[src/rtl/fifo_param.sv]
// fifo_param: parametrised synchronous FIFO with registered status flags,
// occupancy count, programmable almost-full/almost-empty thresholds and
// sticky overflow/underflow error flags.
//
// Build option: define FIFO_FWFT_EN for first-word-fall-through read mode.
// In that mode data_out always shows the head word, or 0 when empty.
// Leave FIFO_FWFT_EN undefined for the standard mode, where data_out is
// loaded only on an accepted read.
//
// Reset `rst` is synchronous and active-low. The storage array is not cleared.
module fifo_param #(
    parameter int unsigned DATA_WIDTH = 32,
    parameter int unsigned DEPTH      = 16,
    parameter int unsigned AF_LEVEL   = DEPTH - 2,
    parameter int unsigned AE_LEVEL   = 2,
    localparam int unsigned CW        = $clog2(DEPTH) + 1
) (
    input  logic                  clk,
    input  logic                  rst,
    input  logic [DATA_WIDTH-1:0] data_in,
    input  logic                  signal_wr,
    input  logic                  signal_oe,
    output logic [DATA_WIDTH-1:0] data_out,
    output logic                  full,
    output logic                  empty,
    output logic                  almost_full,
    output logic                  almost_empty,
    output logic [CW-1:0]         count,
    output logic                  overflow,
    output logic                  underflow
);

    localparam int unsigned AW = $clog2(DEPTH);

    logic [DATA_WIDTH-1:0] mem [DEPTH];
    logic [AW-1:0]         wr_ptr;
    logic [AW-1:0]         rd_ptr;

    logic                  wr_ok;
    logic                  rd_ok;
    logic [AW-1:0]         wr_ptr_nxt;
    logic [AW-1:0]         rd_ptr_nxt;
    logic [CW-1:0]         count_nxt;
    logic [DATA_WIDTH-1:0] dout_nxt;

    // Request acceptance; a pop frees a slot for a same-cycle write when full.
    always_comb begin
        rd_ok = signal_oe & ~empty;
        wr_ok = signal_wr & (~full | rd_ok);
    end

    // Next pointer and occupancy values.
    always_comb begin
        wr_ptr_nxt = wr_ptr;
        rd_ptr_nxt = rd_ptr;
        count_nxt  = count;
        if (wr_ok) begin
            wr_ptr_nxt = wr_ptr + AW'(1);
        end
        if (rd_ok) begin
            rd_ptr_nxt = rd_ptr + AW'(1);
        end
        case ({wr_ok, rd_ok})
            2'b10:   count_nxt = count + CW'(1);
            2'b01:   count_nxt = count - CW'(1);
            default: count_nxt = count;
        endcase
    end

`ifdef FIFO_FWFT_EN
    // Next displayed head word; a word written into the head slot this cycle
    // bypasses the array so it is visible right after the writing edge.
    always_comb begin
        dout_nxt = '0;
        if (count_nxt != '0) begin
            if (wr_ok && (wr_ptr == rd_ptr_nxt)) begin
                dout_nxt = data_in;
            end else begin
                dout_nxt = mem[rd_ptr_nxt];
            end
        end
    end
`else
    // Next output word: load the head on an accepted read, otherwise hold.
    always_comb begin
        dout_nxt = data_out;
        if (rd_ok) begin
            dout_nxt = mem[rd_ptr];
        end
    end
`endif

    // Storage array write port; no reset so the array maps onto plain RAM.
    always_ff @(posedge clk) begin
        if (rst && wr_ok) begin
            mem[wr_ptr] <= data_in;
        end
    end

    // Pointers, count, output data and status flags.
    always_ff @(posedge clk) begin
        if (!rst) begin
            wr_ptr       <= '0;
            rd_ptr       <= '0;
            count        <= '0;
            data_out     <= '0;
            full         <= 1'b0;
            empty        <= 1'b1;
            almost_full  <= 1'b0;
            almost_empty <= 1'b1;
            overflow     <= 1'b0;
            underflow    <= 1'b0;
        end else begin
            wr_ptr       <= wr_ptr_nxt;
            rd_ptr       <= rd_ptr_nxt;
            count        <= count_nxt;
            data_out     <= dout_nxt;
            full         <= (count_nxt == CW'(DEPTH));
            empty        <= (count_nxt == '0);
            almost_full  <= (count_nxt >= CW'(AF_LEVEL));
            almost_empty <= (count_nxt <= CW'(AE_LEVEL));
            overflow     <= overflow  | (signal_wr & ~wr_ok);
            underflow    <= underflow | (signal_oe & ~rd_ok);
        end
    end

endmodule
[config.mk]
export PLATFORM = asap7
export DESIGN_NAME = fifo_param
export DESIGN_NICKNAME = d
export VERILOG_FILES = /design/src/rtl/fifo_param.sv
export SDC_FILE = /design/constraint.sdc
export NUM_CORES = 1
export LEC_CHECK = 0
export BUFFER_PORTS_ARGS = -buffer_cell BUFx3_ASAP7_75t_R
export CAP_MARGIN = 0
export CORE_ASPECT_RATIO = 0.9
export CORE_MARGIN = 1.5
export CORE_UTILIZATION = 30
export CORNER = TC
export DETAILED_ROUTE_END_ITERATION = 8
export PLACE_DENSITY = 0.45
export SYNTH_ARGS = -nofsm -noshare
export SYNTH_HDL_FRONTEND = slang
export SYNTH_SLANG_ARGS = --single-unit
[constraint.sdc]
# times in ps, capacitances in fF
create_clock -name clk -period 397 [get_ports clk]
set_input_delay 39.7 -clock clk [delete_from_list [all_inputs] [get_ports clk]]
set_output_delay 39.7 -clock clk [all_outputs]
set_load 2 [all_outputs]
# Yosys cells after proc, flatten, opt, wreduce, memory -nomap -nowiden
# Memory sizes are Yosys's and may differ from the RTL's. A register that Yosys moved wholly into a read port is not among the register bits.
# Cells that the tools add are included.
# word_totals
mem_count	1
wordCells	36
ramBits	512
in_bits	36
output_inout_bits	43
reg_bits	19
# memory_table
name	words	width	rd	rd_ports_with_merged_regs	wr	line	rtl
mem	16	32	1	1	1	35	logic [DATA_WIDTH-1:0] mem [DEPTH];
# classes
n_mux	3
bitwise	11
eq_ne	3
reduce_logical	3
addsub	4
n_lt_le_gt_ge	2
# ops
operator	count
$pmux W5 S2	1
$add A4 B1 Y4 const B	2
$add A5 B1 Y5 const B	1
$eq A5 B5 Y1 const B	1
$ge A5 B4 Y1 const B	1
$le A5 B2 Y1 const B	1
$logic_not A5 Y1	1
$sub A5 B1 Y5 const B	1
$and A1 B1 Y1	4
$not A1 Y1	4
$or A1 B1 Y1	3
$eq A2 B1 Y1 const B	1
$eq A2 B2 Y1 const B	1
$mux W1	2
$logic_and A1 B1 Y1	1
$logic_not A1 Y1	1

# Longest topological paths before layout
# Gate-level depths: netlist (run 1).
# depth
depth_word	7
ltp_mapped	10
ltp_nobuf	9

# Worst setup path after synthesis (run 1)
# Ideal clock, no wire load.
# synth_timing
kind	flip-flop to flip-flop
startpoint	register empty
endpoint	register full
setup_ps	20.6
required_time_ps	376.4
synth_period_minus_slack_ps	320.5
path_stages_with_launch	9
n_path_buf	0
arrival_ps	299.9
setup_slack_ps	76.5
cell_sequence	DFFHQNx1 > AND2x2 > NAND2x1 > FAx1 > INVx1 > AND3x1 > OR3x1 > AND4x1 > AND4x1
# synth_via
elab_chain_cells	7
word_cells_on_any_way	8
cone_classes	eq/ne (3); mux (1); bitwise (4)
# synth_rtl
item	line	rtl
from (decl)	25	output logic empty,
from (signal assigned)	119	empty <= (count_nxt == '0);
$not A1 Y1 (*)	48	rd_ok = signal_oe & ~empty;
$and A1 B1 Y1 (*)	48	
$or A1 B1 Y1	49	wr_ok = signal_wr & (~full | rd_ok);
$and A1 B1 Y1	49	
$eq A2 B1 Y1 / $eq A2 B2 Y1 (equally long branches)	63	case ({wr_ok, rd_ok})
$pmux W5 S2 (*)	63	
$eq A5 B5 Y1 (*)	118	full <= (count_nxt == CW'(DEPTH));
to (signal assigned)	118	
to (decl)	24	output logic full,
# Every way passes the cells marked *; elsewhere a longest branch is shown, timed or not.
# A chain may end at the register's enable or synchronous reset.

==> flow_metrics.tcl, run 1 <==
set metrics [dict create \
    synth_cells 2906 \
    area_growth_pct 5.11 \
    ant_nets 0 \
    yosys.area_share.simple 0.184 \
    viasPerCell 8.02 \
    crit_start "rd_ptr[1]$_SDFFE_PN0P_" \
    post_dp_cell_area_sq_um 372 \
    vdd_drop_max_v 0.00505 \
    design.die.area_sq_um 1470 \
    wl_per_cell_um 3.07 \
    cpMostUsedCell "OA211x2" \
    grt_pass1_wl_um 14300 \
    synth_top_area_share 0.439 \
    critPathTopFamily "compound AO/OA/AOI/OAI gates" \
    final_common_cell "DFFHQNx1" \
    arrival_ps 462 \
    rows 123 \
    die_w_um 40.2 \
    synth_area_leaders "DFFHQNx1 (44%), AO21x1 (12%), OA211x2 (9.1%)" \
    fmax_mhz 2650 \
    critPathLaunchType "register" \
    synth_comb_area_leader "compound AO/OA/AOI/OAI gates" \
    die_y_um 36.5 \
    ff2ff_setup_slack_ps 19 \
    final_cell_mix "DFFHQNx1 (561), AO21x1 (509), NOR2x1 (324)" \
    reg2regPathDepth 6 \
    cts_tree "built" \
    synth_compound_area_frac 0.268 \
    clk_latency_ps 96 \
    setup_viol_count_final 0 \
    dp_hpwl_um 5450 \
    synth_nets 2943 \
    slew_violations 0 \
    rsz0062_at_grt "no" \
    drive_gt1_frac 0.275 \
    antenna_cells 0 \
    ys_seq_area_frac 0.439 \
    synth_xor_area_frac 0.00214 \
    worstMarginPinSlew_ps 187 \
    cellPowerDensity_nw_per_um2 11700 \
    design_area_sq_um 393 \
    port_buffers 78 \
    yosys.area.top_type "DFFHQNx1" \
    ys_types 30 \
    dpl.cell_count 3094 \
    place_ws_ps 53.2 \
    reg2reg_from "rd_ptr[1]$_SDFFE_PN0P_" \
    setup_slack_ps 19.1 \
    coreArea_sq_um 1230 \
    cp_num_buf_inv 2 \
    path_clk_slew_ps 17 \
    drt_wl_total_um 9970 \
    path_max_fanout 39 \
    slew_headroom 0.414 \
    synthAdderAreaFrac 0.000546 \
    yosysWarnings 1 \
    min_period_ps 378 \
    gp_congestion 0.542 \
    fin_util 0.319 \
    htree_levels 2 \
    outcome "completed" \
    endpoint "data_out[5]$_SDFFE_PN0P_" \
    grt_overflow 0 \
    synth-seq-cells 563 \
    crit_chain "BUFx10 > BUFx6f > OA211x2 > OA33x2 > AO21x1 > OA211x2" \
    path_depth 6 \
    syn-mean-instance-area_sq_um 0.129 \
    drc 0 \
    critPathRequiredTime_ps 481 \
    criticalPathCategory "reg2reg" \
    r2r-end "data_out[5]$_SDFFE_PN0P_" \
    critPathMaxStageDelay_ps 89 \
    vias 26100 \
    max_cap_viol_count 0 \
    cts-root-buf "BUFx8" \
    slowest_stage "DFFHQNx3" \
    fin_hold_ws_ps 10.5 \
    drtPass1Iterations 4 \
    timing.final.crit_share 0.952 \
    netlist_area_sq_um 374 \
    drt_iter0_drc 610 \
    critPathCaptureType "register" \
    hold_viol 0 \
    skew_ps 11.2 \
    fin_cells 3249 \
    power.total_mw 4.58 \
    numCtsBuffers 34 \
    io_pins 79 \
    clock_path_buffers 3 \
    grt_max_degree 139 \
    setup_tns_ps 0 \
    grt_pass1_vias 22900 \
    start_util 0.303 \
    track_usage 0.0783 \
    hold_class "in2reg" \
    fin_nets 2960 \
    cts_sinks 563 \
    cellLeakagePower_nw 380 \
]
## routing by layer
| metal | up-vias | routed length, um | GRT usage |
|---|---|---|---|
| M7 | - | 0 | 0 |
| M2 | 14800 | 4350 | 0.194 |
| M6 | 0 | 0 | 0 |
| M5 | 0 | 184 | 0.0116 |
| M1 | 9821 | - | - |
| M4 | 153 | 628 | 0.0133 |
| M3 | 1251 | 4810 | 0.160 |
## kinds of logic after synthesis
logic type / Yosys count
adder cells (fa/ha/maj): 1
buffers and inverters: 583
AO/OA/AOI/OAI: 980
XOR/XNOR: 5
AND/OR/NAND/NOR: 774
flip-flops: 563
## tightest hold or removal path, stage by stage
cell,delay [ps]
BUFx3,21
INVx1,23
OA21x2,27
NOR2x1,8
## state kept, by name, summed over array words and instances, names as in the netlist, 4 cells and up
name	count
mem	512
count	5
rd_ptr	4
data_out	32
wr_ptr	4
## how the worst min path moves through the flow
stage	from	endpoint	slack, ps	depth (start not counted)
4_1_cts	signal_wr	overflow$_SDFF_PN0_	2	4
3_3_place_gp	mem[14][19]$_DFFE_PP_	mem[14][19]$_DFFE_PP_	65	2
6_report	signal_wr	overflow$_SDFF_PN0_	10	4
3_5_place_dp	mem[2][0]$_DFFE_PP_	mem[2][0]$_DFFE_PP_	65	2
5_1_grt	data_in[9]	mem[4][9]$_DFFE_PP_	6	4
2_1_floorplan	data_in[23]	mem[0][23]$_DFFE_PP_	48	1
## synthesized netlist by cell type
| cell type | number |
|---|---|
| FAx1 | 1 |
| NOR2x1 | 324 |
| AO221x1 | 1 |
| OR4x1 | 1 |
| NAND2x1 | 273 |
| OR3x1 | 4 |
| BUFx4f | 4 |
| AND4x1 | 2 |
| AND3x1 | 139 |
| AO21x2 | 41 |
| AO21x1 | 509 |
| AND5x1 | 2 |
| OR2x2 | 3 |
| XNOR2x2 | 5 |
| OAI21x1 | 3 |
| DFFHQNx1 | 563 |
| OA21x2 | 66 |
| AND5x2 | 4 |
| BUFx2 | 197 |
| AO211x2 | 1 |
| OA33x2 | 64 |
| NAND3x1 | 1 |
| AND2x2 | 21 |
| BUFx6f | 45 |
| AO31x2 | 3 |
| INVx1 | 310 |
| AOI22x1 | 1 |
| BUFx3 | 13 |
| OA211x2 | 291 |
| BUFx12f | 14 |
## power breakdown
| part | switching (mW) | internal, mW | leakage, nW |
|---|---|---|---|
| logic | 0.508 | 0.618 | 236 |
| clock network | 0.613 | 0.689 | 20.6 |
| registers | 0.117 | 2.04 | 123 |
| total | 1.24 | 3.34 | 380 |
## cell type report
| cell class | instances | area, sq um |
|---|---|---|
| clock buffers | 49 | 13.0 |
| clock inverters | 5 | 0.452 |
| fillers | 5617 | 841 |
| inverters | 310 | 13.6 |
| multi-input cells | 1760 | 170 |
| flip-flops and latches | 563 | 164 |
| well taps | 308 | 8.98 |
| repair buffers | 254 | 22.8 |
## what timing repair did
item	in CTS	in global routing
hold buffers	101	0
resized for setup	0	0
endpoints found under the setup margin	0	0
endpoints found under the hold margin	519	0
setup buffers	0	0
Power figures use the tool's default switching activity.
==> inputs of run 2 (changes only) <==
--- a/config.mk
+++ b/config.mk
@@ -12,7 +12,7 @@
 export CORE_UTILIZATION = 30
 export CORNER = TC
 export DETAILED_ROUTE_END_ITERATION = 8
-export PLACE_DENSITY = 0.45
+export PLACE_DENSITY = 0.58
 export SYNTH_ARGS = -nofsm -noshare
 export SYNTH_HDL_FRONTEND = slang
 export SYNTH_SLANG_ARGS = --single-unit
==> run 2 against run 1 <==
The flow now finishes with violations (slew limit, setup timing). Power decreased by 0.89%. Final cell count is 0.43% lower. Clock skew up 0.14 ps. Utilization is 0.087 points lower. Critical path type unchanged. Wire length is 11% lower. Via count fell by 1.9%. Clock-buffer cell count up 1. Critical endpoint is now data_out[23]$_SDFFE_PN0P_.
==> flow_metrics.tcl, run 2 (synthesized netlist as in run 1, its figures left out) <==
set metrics [dict create \
    outcome "finished, violations left" \
    violations "slew limit, setup timing" \
    arrival_ps 506 \
    cellPowerDensity_nw_per_um2 11600 \
    timing.final.crit_share 1.04 \
    start_util 0.303 \
    power.total_mw 4.54 \
    hold_viol 0 \
    design_area_sq_um 392 \
    drt_wl_total_um 8830 \
    place_ws_ps 54.6 \
    die_w_um 40.2 \
    critPathMaxStageDelay_ps 79 \
    drtPass1Iterations 4 \
    fin_nets 2940 \
    design.die.area_sq_um 1470 \
    cts_sinks 563 \
    cellLeakagePower_nw 378 \
    post_dp_cell_area_sq_um 372 \
    drt_iter0_drc 713 \
    largest_register_ffs 512 \
    fin_hold_ws_ps 5.57 \
    worstMarginPinSlew_ps 346 \
    slew_headroom -0.0826 \
    grt_overflow 0 \
    die_y_um 36.5 \
    io_pins 79 \
    crit_chain "BUFx10 > OA211x2 > OA33x2 > AO21x1 > OA211x2" \
    crit_start "rd_ptr[1]$_SDFFE_PN0P_" \
    rows 123 \
    slowest_stage "OA211x2" \
    critPathLaunchType "register" \
    min_period_ps 414 \
    area_growth_pct 4.82 \
    cpMostUsedCell "OA211x2" \
    path_clk_slew_ps 18 \
    viasPerCell 7.90 \
    min_from "data_in[2]" \
    criticalPathCategory "reg2reg" \
    ant_nets 0 \
    fmax_mhz 2410 \
    setup_viol_count_final 3 \
    coreArea_sq_um 1230 \
    vias 25600 \
    path_max_fanout 112 \
    wl_m3_um 4270 \
    antenna_cells 0 \
    critPathRequiredTime_ps 489 \
    critPathCaptureType "register" \
    skew_ps 11.3 \
    postCtsResizedCells 0 \
    cts_hold_buffers 82 \
    reg2reg_from "rd_ptr[1]$_SDFFE_PN0P_" \
    wl_per_cell_um 2.73 \
    final_cell_mix "DFFHQNx1 (561), AO21x1 (509), NOR2x1 (324)" \
    slew_violations 31 \
    dr_wl_m4_um 591 \
    drc 0 \
    vdd_drop_max_v 0.00411 \
    grt_max_degree 132 \
    grt_pass1_wl_um 13000 \
    clk_latency_ps 105 \
    wl_m2_um 3830 \
    grt_pass1_vias 21900 \
    numCtsBuffers 31 \
    clock_path_buffers 3 \
    post-cts-setup-buffers 0 \
    max_cap_viol_count 0 \
    gp_congestion 0.544 \
    rsz0062_at_grt "no" \
    final_common_cell "DFFHQNx1" \
    reg_top3 "mem x512, data_out x32, count x5" \
    setup_slack_ps -17.2 \
    hold_class "in2reg" \
    drive_gt1_frac 0.272 \
    track_usage 0.0690 \
    htree_levels 1 \
    largest-register "mem" \
    cts-root-buf "BUFx8" \
    port_buffers 78 \
    cts_tree "built" \
    dp_hpwl_um 5100 \
]
## run 2: worst max-delay path, delay by kind of cell (launching register included)
family,cells,cell delay (ps)
AOI/OAI and AO/OA,4,180
buffers and inverters,1,38
DFF,1,78
## run 2: routing by layer
metal  global-route usage  up-vias  part of all wire
M6                      0        0                 0
M4                0.00904      131             0.067
M7                      0        -                 0
M3                  0.140     1165              0.48
M1                      -     9787                 -
M5                0.00793        0             0.016
M2                  0.176    14500              0.43
## run 2: metrics by stage
step | setup TNS (ps) | instances | utilization
2_1_floorplan | 0 | 2906 | -
3_3_place_gp | 0 | 3095 | 0.302
3_5_place_dp | 0 | 3095 | 0.302
4_1_cts | 0 | 3234 | 0.318
5_1_grt | 0 | 3235 | 0.318
6_report | -39.1 | 3235 | 0.318
## run 2: area by class of cell
class	instances	area [sq um]
Fill cell	5606	842
Multi-Input combinational cell	1760	170
Sequential cell	563	164
Timing Repair Buffer	237	21.6
Inverter	310	13.6
Clock buffer	50	12.7
Tap cell	308	8.98
Clock inverter	7	0.816
## run 2: path summary, 6_finish.rpt
check | cells after the start | to | slack [ps]
setup / recovery | 5 | data_out[23]$_SDFFE_PN0P_ | -17
hold reg to reg | 2 | mem[2][17]$_DFFE_PP_ | 65
setup reg to reg | 5 | data_out[23]$_SDFFE_PN0P_ | -17
hold / removal | 5 | mem[3][2]$_DFFE_PP_ | 6
## run 2: power by group
part	switching (mW)	internal, mW
clock	0.604	0.676
combinational	0.497	0.616
sequential	0.115	2.03
